### src/rtl/serial_subtractor_pkg.sv
// Shared definitions for the bit-serial subtractor.
//   state_t        : FSM encoding (IDLE, BUSY, DONE)
//   DEFAULT_WIDTH  : default operand/result width
package serial_subtractor_pkg;

  typedef enum logic [1:0] {
    IDLE = 2'd0,
    BUSY = 2'd1,
    DONE = 2'd2
  } state_t;

  localparam int DEFAULT_WIDTH = 4;

endpackage

### src/rtl/serial_subtractor_if.sv
// Request/result bundle of the serial subtractor.
//   start, a, b, bin : request and operands (driven by the master)
//   ready, busy, done: FSM status, exactly one high per cycle
//   d, bout          : registered difference and borrow-out
//
// Handshake: a request is accepted on a rising edge where start and ready
// are both high; a, b and bin are captured on that edge only. start on any
// other edge is ignored. done is a one-cycle pulse marking d/bout valid; the
// result then holds until the next operation completes.
import serial_subtractor_pkg::*;

interface serial_subtractor_if #(
  parameter int WIDTH = DEFAULT_WIDTH
);
  logic             start;
  logic [WIDTH-1:0] a;
  logic [WIDTH-1:0] b;
  logic             bin;
  logic             ready;
  logic             busy;
  logic             done;
  logic [WIDTH-1:0] d;
  logic             bout;

  modport master (
    output start, a, b, bin,
    input  ready, busy, done, d, bout
  );

  modport slave (
    input  start, a, b, bin,
    output ready, busy, done, d, bout
  );
endinterface

### src/rtl/serial_subtractor_full_subtractor.sv
// One-bit full subtractor: x - y - bin.
//   x, y, bin : minuend bit, subtrahend bit, borrow-in
//   d, bout   : difference bit, borrow-out
module full_subtractor (
  input  logic x,
  input  logic y,
  input  logic bin,
  output logic d,
  output logic bout
);
  assign d    = x ^ y ^ bin;
  assign bout = (~x & y) | (~(x ^ y) & bin);
endmodule

### src/rtl/serial_subtractor.sv
// Bit-serial subtractor: computes (a - b - bin) mod 2^WIDTH and the final
// borrow, one bit per clock, LSB first.
//   clk, rst_n : clock, asynchronous active-low reset
//   bus        : request/result bundle (slave side)
//   dbg_state  : current FSM state, for observation
module serial_subtractor
  import serial_subtractor_pkg::*;
#(
  parameter int WIDTH = DEFAULT_WIDTH
) (
  input  logic                 clk,
  input  logic                 rst_n,
  serial_subtractor_if.slave   bus,
  output state_t               dbg_state
);

  localparam int             CW       = $clog2(WIDTH + 1);
  localparam logic [CW-1:0]  LAST_BIT = CW'(WIDTH - 1);

  state_t           state_q, state_d;
  logic [WIDTH-1:0] a_sr, b_sr, diff_sr, diff_next;
  logic             borrow_q;
  logic [CW-1:0]    cnt_q;
  logic [WIDTH-1:0] d_q;
  logic             bout_q;
  logic             fs_d, fs_bout;
  logic             last_bit;

  // Single full subtractor, fed from the LSB of the shift registers.
  full_subtractor u_fs (
    .x    (a_sr[0]),
    .y    (b_sr[0]),
    .bin  (borrow_q),
    .d    (fs_d),
    .bout (fs_bout)
  );

  // Difference bits enter at the MSB so after WIDTH shifts bit 0 is the LSB.
  assign diff_next = {fs_d, diff_sr[WIDTH-1:1]};
  assign last_bit  = (cnt_q == LAST_BIT);

  // State register
  always_ff @(posedge clk or negedge rst_n) begin
    if (!rst_n) state_q <= IDLE;
    else        state_q <= state_d;
  end

  // Next-state logic
  always_comb begin
    state_d = state_q;
    unique case (state_q)
      IDLE:    if (bus.start) state_d = BUSY;
      BUSY:    if (last_bit)  state_d = DONE;
      DONE:    state_d = IDLE;
      default: state_d = IDLE;
    endcase
  end

  // Output decode
  always_comb begin
    bus.ready = (state_q == IDLE);
    bus.busy  = (state_q == BUSY);
    bus.done  = (state_q == DONE);
  end

  // Datapath: operand capture, bit-serial processing, result registers.
  always_ff @(posedge clk or negedge rst_n) begin
    if (!rst_n) begin
      a_sr     <= '0;
      b_sr     <= '0;
      diff_sr  <= '0;
      borrow_q <= 1'b0;
      cnt_q    <= '0;
      d_q      <= '0;
      bout_q   <= 1'b0;
    end else begin
      unique case (state_q)
        IDLE: begin
          if (bus.start) begin
            a_sr     <= bus.a;
            b_sr     <= bus.b;
            borrow_q <= bus.bin;
            diff_sr  <= '0;
            cnt_q    <= '0;
          end
        end
        BUSY: begin
          a_sr     <= a_sr >> 1;
          b_sr     <= b_sr >> 1;
          diff_sr  <= diff_next;
          borrow_q <= fs_bout;
          cnt_q    <= cnt_q + CW'(1);
          // Result registers only change on the edge that enters DONE.
          if (last_bit) begin
            d_q    <= diff_next;
            bout_q <= fs_bout;
          end
        end
        default: ;
      endcase
    end
  end

  assign bus.d     = d_q;
  assign bus.bout  = bout_q;
  assign dbg_state = state_q;

endmodule

### src/flat_wrapper.sv
// flat-port wrapper written by rule: the top's interface ports become plain ports
module serial_subtractor_flat import serial_subtractor_pkg::*;
#(
  parameter int WIDTH = DEFAULT_WIDTH
)
  (clk, rst_n, dbg_state, bus_start, bus_a, bus_b, bus_bin, bus_ready, bus_busy, bus_done, bus_d, bus_bout);
  serial_subtractor_if #(.WIDTH(WIDTH)) bus_i ();
  input  logic clk;
  input  logic rst_n;
  output state_t dbg_state;
  input wire logic [$bits(bus_i.start)-1:0] bus_start;
  input wire logic [$bits(bus_i.a)-1:0] bus_a;
  input wire logic [$bits(bus_i.b)-1:0] bus_b;
  input wire logic [$bits(bus_i.bin)-1:0] bus_bin;
  output wire logic [$bits(bus_i.ready)-1:0] bus_ready;
  output wire logic [$bits(bus_i.busy)-1:0] bus_busy;
  output wire logic [$bits(bus_i.done)-1:0] bus_done;
  output wire logic [$bits(bus_i.d)-1:0] bus_d;
  output wire logic [$bits(bus_i.bout)-1:0] bus_bout;
  assign bus_i.start = bus_start;
  assign bus_i.a = bus_a;
  assign bus_i.b = bus_b;
  assign bus_i.bin = bus_bin;
  assign bus_ready = bus_i.ready;
  assign bus_busy = bus_i.busy;
  assign bus_done = bus_i.done;
  assign bus_d = bus_i.d;
  assign bus_bout = bus_i.bout;
  serial_subtractor #(.WIDTH(WIDTH)) u_core (.clk(clk), .rst_n(rst_n), .bus(bus_i), .dbg_state(dbg_state));
endmodule
### config.mk
export PLATFORM = ihp-sg13g2
export DESIGN_NAME = serial_subtractor_flat
export DESIGN_NICKNAME = d
export VERILOG_FILES = /design/src/rtl/serial_subtractor_pkg.sv /design/src/rtl/serial_subtractor_if.sv /design/src/rtl/serial_subtractor_full_subtractor.sv /design/src/rtl/serial_subtractor.sv /design/src/flat_wrapper.sv
export SDC_FILE = /design/constraint.sdc
export NUM_CORES = 1
export LEC_CHECK = 0
export BUFFER_PORTS_ARGS = -buffer_cell sg13g2_buf_4
export CAP_MARGIN = 20
export CELL_PAD_IN_SITES_DETAIL_PLACEMENT = 0
export CELL_PAD_IN_SITES_GLOBAL_PLACEMENT = 1
export CORE_UTILIZATION = 44
export CTS_CLUSTER_DIAMETER = 60
export DETAILED_ROUTE_END_ITERATION = 8
export PLACE_DENSITY = 0.78
export SLEW_MARGIN = 20
export SYNTH_ARGS = -nofsm -noshare
export SYNTH_HDL_FRONTEND = slang
export SYNTH_SLANG_ARGS = --single-unit
### constraint.sdc
create_clock -name clk -period 1.1 [get_ports clk]
set_input_delay 0.11 -clock clk [delete_from_list [all_inputs] [get_ports clk]]
set_output_delay 0.11 -clock clk [all_outputs]
set_load 0.05 [all_outputs]
==> impl_results.md, run 1 <==
* Critical Path Slowest Stage Cell: dfrbpq_1
* Clk slew on worst S/H paths at 70 ps
* Hold WS at 118 ps
* Cells along the critical path: nand2b_1, or2_1, inv_4, mux2_1
* Pre-CTS WS at 156 ps
* Period utilisation layout at 87.2%
* Diodes inserted at 0
* WL/cell at 24.1 microns
* WL final at 2950 microns
* Final setup vio count at 0
* Area Growth Syn to Fin at 20.2%
* Post-Route Skew at 9.50 ps
* # Post-CTS Setup Buffers at 0
* Pwr dens at 1380 mW/mm^2
* Die Area at 0.0100 sq mm
* Most common cell after layout, fill and taps aside: dfrbpq_1
* Syn_area_per_cell at 20.7 sq um
* Worst slew margin at 88.9%
* Core Region at 0.00392 sq mm
* Sequential share of the synthesized area at 57.8%
* Placed cells at 115
* Clock Tree Root: buf_2
* Pleak at 118 nW
* Cell Rows at 16
* CTS max path bufs at 2
* Post-place instance area at 0.00219 sq mm
* Critical Path Source Type: flop
* Nets at 134
* TritonCTS Sinks at 22
* Total power at 3.10 mW
* Hold WC Path Type: input pin to asynchronous set/reset pin
* Antenna violations before repair at 0
* Vias in the first global route at 770
* Max-slew violations at 0
* Post-synth cell types at 18
* Total number of vias at 678
* Initial DRC Count at 28
* RSZ-0062 raised after global routing: false
* Via/cell ratio at 5.56
* PostCTS Resize Cnt at 0
* Boundary Pins at 22
* Tmin final at 959 ps
* Peak VDD IR at 7.86 mV
* DRC errors left at 0
* DR pass1 iterations at 2
* Number of fill cells at 214
* Critical path class: flop to flop
* Most frequent cells in the layout: dfrbpq_1 (22), buf_4 (21), mux2_1 (20), o21ai_1 (12), inv_1 (9)
* Overflow left after global routing at 0
* Die span in y at 100 microns
* Max-fanout violation count at 0
* Port-buffer cells at 21
* Final setup margin at 141 ps
* Post-Syn Nets at 102
* Max stage delay on crit path at 270 ps
* Clock Latency Late Sink at 200 ps
* First-pass GRT wire length at 4790 microns
* Cell count after synthesis at 90
* Largest net degree at the start of global routing at 9
* Design area at 0.00224 sq mm
* Hold_buf cts at 0
* Max Clk Rate at 1040 MHz
* Syn Std Cell Area at 0.00187 sq mm
* Final hold violations at 0
* Max FO, Critical Path at 8
* Inserted Clock Buffers at 5
* YS warnings at 1
* DP HPWL at 2320 microns
* Worst Tran Pin Value at 277 ps
* H-tree Lvls at 2
* CP arrival at 1040 ps
* Status: finished, final reports clean
* Routability cong. at 0.506
* Starting Density at 47.6%
* CTS tree: done
* ANT nets after route at 0
* N_taps at 0
* Final core occ at 57.2%
* Die width at 100 microns
* Number of max-cap violations at 0
* Worst Path Required at 1180 ps
* Register bit count reported by yosys at 22
* GRT Util Overall at 4.59%
* Fin Setup TNS at 0 ps
* Fraction of layout cells with a size suffix above 1 at 22.1%
* CP Capture Type: flop
* Primary FF master, synth: dfrbpq_1
* Final Non-Filler Cells at 122
## power breakdown
part / switching, mW / total [mW] / internal [mW]
registers: 0.163 / 1.71 / 1.55
clock network: 0.167 / 0.264 / 0.0963
logic: 0.571 / 1.13 / 0.559
## cell families (layout without fill, tap and decap cells)
group / Yosys count / in the layout / share of synthesized area (%)
buffers and inverters: 12 / 44 / 4.86
DFF: 22 / 22 / 57.8
muxes: 20 / 20 / 19.5
and+or+nand+nor: 18 / 18 / 8.17
AOI/OAI and AO/OA: 16 / 16 / 8.17
xor gates and xnor gates: 2 / 2 / 1.56
## critical path, delay by kind of cell (launching register included)
kind	cells	cell delay (ps)
and+or+nand+nor	2	370
DFF	1	270
muxes	1	150
buffers and inverters	1	50
## worst paths after layout
kind	depth (start not counted)	slack (ps)	endpoint	startpoint
worst max-delay path	4	140	u_core.bus.bout	u_core.dbg_state[0]
max in group asynchronous	2	690	u_core.b_sr[0]	rst_n
worst max register to register	4	140	u_core.bus.bout	u_core.dbg_state[0]
worst min-delay path	1	120	u_core.cnt_q[1]	rst_n
worst min register to register	2	300	u_core.diff_sr[1]	u_core.diff_sr[1]
min in group clk	4	120	u_core.a_sr[3]	bus_a[3]
## per-layer routing
metal   wire, microns  vias up  GRT usage (%)
Metal1              -      382              -
Metal2           1570      294           10.8
Metal3           1380        2           7.87
Metal4              3        0              0
Metal5              0        -              0
## area by class of cell
| type | instances | area (sq um) | area share [%] |
|---|---|---|---|
| Sequential cell | 22 | 1080 | 48.1 |
| Inverter | 8 | 49.0 | 2.18 |
| Clock buffer | 5 | 45.4 | 2.02 |
| Clock inverter | 2 | 10.9 | 0.485 |
| Multi-Input combinational cell | 56 | 697 | 31.1 |
| Timing Repair Buffer | 29 | 363 | 16.2 |
## synthesized netlist by cell type, types with 2 or more instances
master,number,share of area (%)
o21ai_1,12,5.8
nor2_1,6,2.3
buf_2,3,1.5
mux2_1,20,19
nand2_1,2,0.78
a21o_1,2,1.4
inv_1,7,2.0
dfrbpq_1,22,58
nand2b_1,2,0.97
nor2b_1,2,0.97
or2_1,3,1.5
a21oi_1,2,0.97
nor3_1,2,0.97
## state kept, by name, indices dropped and copies added, names as in the netlist
signal and count:
u_core.b_sr 4, u_core.bus.bout 1, u_core.dbg_state 2, u_core.a_sr 4
u_core.diff_sr 3, u_core.borrow_q 1, u_core.bus.d 4, u_core.cnt_q 3
Power figures use the tool's default switching activity.
==> run 2, diff against run 1 <==
Settings changed: ABC_AREA set to 1, CORE_UTILIZATION 44 to 42.
==> run 2 against run 1 <==
Compared with the run above:
- worst hold slack worse by 31 ps
- non-clock buffer count is 1 lower
- die area is 1.3% higher
- synthesized cell count is 27% higher
- total power is 0.56% higher
- global-route usage is 0.17 points higher
- critical path depth stayed put
- core utilization is 4.6 points lower
- clock-buffer cell count stayed put
==> impl_results.md, run 2 <==
* Cell count after synthesis at 114
* Metal4 GRT Util at 0%
* Worst setup endpoint: bus_busy
* Overflow left after global routing at 0
* Die width at 101 microns
* Delay-heaviest family, CP: buffers and inverters
* Max Clk Rate at 1020 MHz
* Primary FF master, synth: dfrbpq_1
* Metal3 usage at 7.51%
* CP arrival at 870 ps
* Syn Std Cell Area at 0.00182 sq mm
* R2R Path Start: u_core.dbg_state[0]
* Number of fill cells at 249
* Vias in the first global route at 884
* Antenna violations before repair at 0
* WL/cell at 20.3 microns
* Max-fanout violation count at 0
* YS warnings at 1
* Clk slew on worst S/H paths at 70 ps
* CTS tree: done
* Period utilisation layout at 89.3%
* Largest family of logic cells by synthesized area: simple AND/OR/NAND/NOR gates
* ANT nets after route at 0
* Compound-Gate Fraction of Synth Area at 11.5%
* Clock Latency Late Sink at 190 ps
* Max stage delay on crit path at 240 ps
* Placed cells at 141
* Worst Tran Pin Value at 260 ps
* Critical path class: flop to primary output
* Grt Metal2 use at 12.1%
* Inserted Clock Buffers at 5
* Number of max-cap violations at 0
* Cell Rows at 17
* Simple-Gate Fraction of Synth Area at 23.2%
* Worst Path Required at 990 ps
* Die Area at 0.0102 sq mm
* Max-slew violations at 0
* Core Region at 0.00419 sq mm
* Cells along the critical path: inv_4, nor2_2, buf_2, buf_4
* Routability cong. at 0.513
* Syn_area_per_cell at 15.9 sq um
* Diodes inserted at 0
* DP HPWL at 2400 microns
* N_taps at 0
* Status: finished, final reports clean
* FF-to-FF End: u_core.a_sr[1]
* Boundary Pins at 22
* Area Growth Syn to Fin at 21.6%
* Post-Syn Nets at 126
* Port-buffer cells at 21
* Fraction of layout cells with a size suffix above 1 at 23.6%
* Most common cell after layout, fill and taps aside: nand2_1
* Total stage count of the critical path at 4
* Tmin final at 982 ps
* Most frequent cells in the layout: nand2_1 (31), buf_4 (21), dfrbpq_1 (21), o21ai_1 (15), inv_1 (13)
* Post-synthesis xor/xnor area fraction at 0%
* Via/cell ratio at 5.44
* CP Buf/Inv Count at 3
* DR pass1 iterations at 4
* CP Launch Point: u_core.dbg_state[0]
* Post-synth cell types at 14
* GRT Util Overall at 4.75%
* Area leader, netlist: dfrbpq_1
* Register bit count reported by yosys at 22
* Peak VDD IR at 17.7 mV
* CP Capture Type: primary output
* Sequential share of the synthesized area at 59.3%
* H-tree Lvls at 2
* Critical Path Slowest Stage Cell: dfrbpq_2
* Worst slew margin at 89.6%
* Initial DRC Count at 39
* Nets at 160
* WL final at 3010 microns
* Clock Tree Root: buf_2
* DRC errors left at 0
* Hold WC Path Type: input pin to flop
* Mux contribution to synthesized area at 0%
* Max FO, Critical Path at 7
* Pwr dens at 1410 mW/mm^2
* Die span in y at 101 microns
* Share of the synthesized area in the top cell type at 59.3%
* Most common cell in the netlist: nand2_1
* CTS max path bufs at 2
* First-pass GRT wire length at 5050 microns
* Fin Setup TNS at 0 ps
* RSZ-0062 raised after global routing: false
* Critical Path Source Type: flop
* # Post-CTS Setup Buffers at 0
* Final setup vio count at 0
* Worst R2R Setup Slack at 180 ps
* Final hold violations at 0
* Pleak at 135 nW
* Reg2Reg Depth at 7
* Most Used Layer, Global Route: Metal2
* Total number of vias at 805
* Final Non-Filler Cells at 148
* Post-Route Skew at 7.77 ps
* Starting Density at 43.3%
* Largest net degree at the start of global routing at 9
* TritonCTS Sinks at 22
* Post-synth top cells: nand2_1 (31), dfrbpq_1 (22), o21ai_1 (15), nor2_1 (12), inv_1 (11)
* Top post-synthesis cells by area: dfrbpq_1 (59%), nand2_1 (12%), o21ai_1 (7.5%)
[run 2: cells by family (layout without fill, tap and decap cells)]
logic type,count (synthesis),count (layout)
buffers and inverters,15,49
and+or+nand+nor,54,54
AOI/OAI and AO/OA,23,23
DFF,22,22
[run 2: final cells by class]
cell class | instances | area (sq um) | area share (%)
multi-input combinational | 77 | 630 | 28.5
clock inverter | 2 | 10.9 | 0.493
timing repair buffer | 28 | 357 | 16.2
sequential | 22 | 1080 | 48.9
inverter | 14 | 85.3 | 3.86
clock buffer | 5 | 45.4 | 2.05
[run 2: worst min path at each step]
stage,from,to,slack (ps),depth (start not counted)
floorplan,rst_n,u_core.a_sr[0],210,0
global placement,u_core.bus.d[0],u_core.bus.d[0],280,2
detailed placement,u_core.cnt_q[2],u_core.cnt_q[2],280,2
CTS,bus_b[3],u_core.b_sr[3],80,3
global route,bus_b[3],u_core.b_sr[3],70,3
finish,bus_b[3],u_core.b_sr[3],90,3
[run 2: timing repair]
item                                    4_1_cts  5_1_grt
hold buffers                                  0        0
endpoints found under the setup margin        1        1
gates resized for setup                       1        1
cloned                                        0        0
hold endpoints to repair                      0        0
[run 2: report_power, final]
| part | internal, mW | switching [mW] | total, mW |
|---|---|---|---|
| clock network | 0.0964 | 0.164 | 0.260 |
| registers | 1.57 | 0.130 | 1.70 |
| logic | 0.410 | 0.752 | 1.16 |
[run 2: metal layers]
| metal | vias up | wire [microns] |
|---|---|---|
| Metal5 | - | 0 |
| Metal4 | 0 | 45 |
| Metal3 | 6 | 1320 |
| Metal2 | 350 | 1640 |
| Metal1 | 449 | - |
[run 2: stage by stage]
step	util (%)	total power, mW	area (sq um)	hold slack, ps	setup slack (ps)
final	52.6	3.12	2210	86.7	118
after global routing	52.6	3.31	2210	69.5	24.9
after global placement	51.2	2.86	2150	282	210
after CTS	52.6	3.15	2210	79.3	51.7
after detailed placement	51.2	2.88	2150	282	151
after floorplan	-	2.51	1820	207	9.77
[run 2: worst register-to-register path: stages (launching register included)]
cell and delay (ps):
dfrbpq_2 240, inv_4 40, nor2_2 110, inv_2 80, nand2_2 70, buf_1 140, nor2_1 60, a21oi_1 70
==> run 3, diff against run 2 <==
Settings changed: MAX_ROUTING_LAYER set to Metal4.
==> run 3 against run 2 <==
Compared with the run above:
- critical endpoint unchanged
- die area unchanged
- global-route usage up 1.9 points
- cell area did not move
==> impl_results.md, run 3 (synthesis results as in run 2) <==
* TritonCTS Sinks at 22
* Worst Path Required at 990 ps
* Final Non-Filler Cells at 148
* Cell Rows at 17
* N_taps at 0
* Nets at 160
* Max FO, Critical Path at 7
* Status: finished, final reports clean
* FF-to-FF End: u_core.a_sr[1]
* Worst R2R Setup Slack at 180 ps
* Delay-heaviest family, CP: buffers and inverters
* Max-fanout violation count at 0
* H-tree Lvls at 2
* Clock Tree Root: buf_2
* CTS tree: done
* Overflow left after global routing at 0
* Boundary Pins at 22
* GRT Util Overall at 6.65%
* Clock Latency Late Sink at 200 ps
* Max stage delay on crit path at 240 ps
* DR pass1 iterations at 4
* Final hold violations at 0
* Final setup vio count at 0
* CP arrival at 870 ps
* Design area at 0.00221 sq mm
* Total power at 3.12 mW
* CTS max path bufs at 2
* Vias in the first global route at 897
* Clk slew on worst S/H paths at 70 ps
* R2R Path Start: u_core.dbg_state[0]
* DRC errors left at 0
* Worst hold endpoint: u_core.b_sr[3]
* Most frequent cells in the layout: nand2_1 (31), buf_4 (21), dfrbpq_1 (21), o21ai_1 (15), inv_1 (13)
* Critical Path Source Type: flop
* Hold WC Path Type: input pin to flop
* Routability cong. at 0.637
* DP HPWL at 2400 microns
* Worst Tran Pin Value at 254 ps
* Tmin final at 978 ps
* CP Capture Type: primary output
* Uppermost layer routed: Metal4
* WL final at 3030 microns
* Max Clk Rate at 1020 MHz
* Hold WS at 83.8 ps
* Critical Path Slowest Stage Cell: dfrbpq_2
* Final setup margin at 122 ps
* Most common cell after layout, fill and taps aside: nand2_1
* Fraction of layout cells with a size suffix above 1 at 23.6%
* Inserted Clock Buffers at 5
* Period utilisation layout at 88.9%
* Post-route Metal2 wirelength at 1680 microns
* Max-slew violations at 0
* Core Region at 0.00419 sq mm
* Pleak at 135 nW
* ANT nets after route at 0
* Fin Setup TNS at 0 ps
* Initial DRC Count at 42
* # Post-CTS Setup Buffers at 0
* Post-Route Skew at 9.55 ps
* Largest net degree at the start of global routing at 9
* WL Metal4 at 47 microns
* Cells along the critical path: inv_4, nor2_2, buf_2, buf_4
* Hold path start: bus_b[3]
* Die width at 101 microns
* Total number of vias at 805
* Post-place instance area at 0.00215 sq mm
* Hold_buf cts at 0
* Port-buffer cells at 21
* Antenna violations before repair at 0
* Number of max-cap violations at 0
* Placed cells at 141
* Diodes inserted at 0
* CP Buf/Inv Count at 3
* Via/cell ratio at 5.44
* Final core occ at 52.6%
* WL/cell at 20.5 microns
* Reg2Reg Depth at 7
* Die Area at 0.0102 sq mm
* Area Growth Syn to Fin at 21.6%
* Die span in y at 101 microns
* Critical path class: flop to primary output
* First-pass GRT wire length at 5060 microns
* Hold depth at 3
* Pwr dens at 1420 mW/mm^2
* Peak VDD IR at 17.8 mV
* RSZ-0062 raised after global routing: false
* DR WL Metal3 at 1300 microns
* Pre-CTS WS at 151 ps
* Worst slew margin at 89.9%
* Starting Density at 43.3%
run 3: cell counts in the layout (fill, tap and decap cells not counted):
Identical to the previous run, type by type.
run 3: layout make-up:
| cell class | count | area [sq um] |
|---|---|---|
| Clock buffer | 5 | 45.4 |
| Clock inverter | 2 | 10.9 |
| Fill cell | 249 | 1990 |
| Inverter | 14 | 85.3 |
| Multi-Input combinational cell | 77 | 630 |
| Sequential cell | 22 | 1080 |
| Timing Repair Buffer | 28 | 357 |
run 3: worst max path at each step:
stage	slack [ps]	start	end	cells after the start
floorplan	10	u_core.dbg_state[0]	u_core.a_sr[3]	3
global placement	210	u_core.dbg_state[0]	u_core.a_sr[1]	7
detailed placement	150	u_core.dbg_state[0]	u_core.a_sr[1]	7
CTS	50	u_core.dbg_state[0]	bus_busy	4
global route	30	u_core.dbg_state[0]	bus_busy	4
finish	120	u_core.dbg_state[0]	bus_busy	4
run 3: power breakdown:
group	internal, mW	switching [mW]
clock	0.0964	0.166
sequential	1.57	0.130
combinational	0.410	0.752
total	2.08	1.05
run 3: timing repair:
| item | CTS | global route |
|---|---|---|
| endpoints found under the setup margin | 1 | 1 |
| gates resized for setup | 1 | 1 |
| pin swaps | 0 | 0 |
run 3: layer usage:
layer / GRT usage, % / up-vias
Metal1: - / 448
Metal2: 12.2 / 351
Metal3: 7.51 / 6
Metal4: 0 / 0
Metal5: - / -
run 3: worst min-delay path: stages:
cell     delay, ps
buf_4           60
nand3_1         40
o21ai_1         40
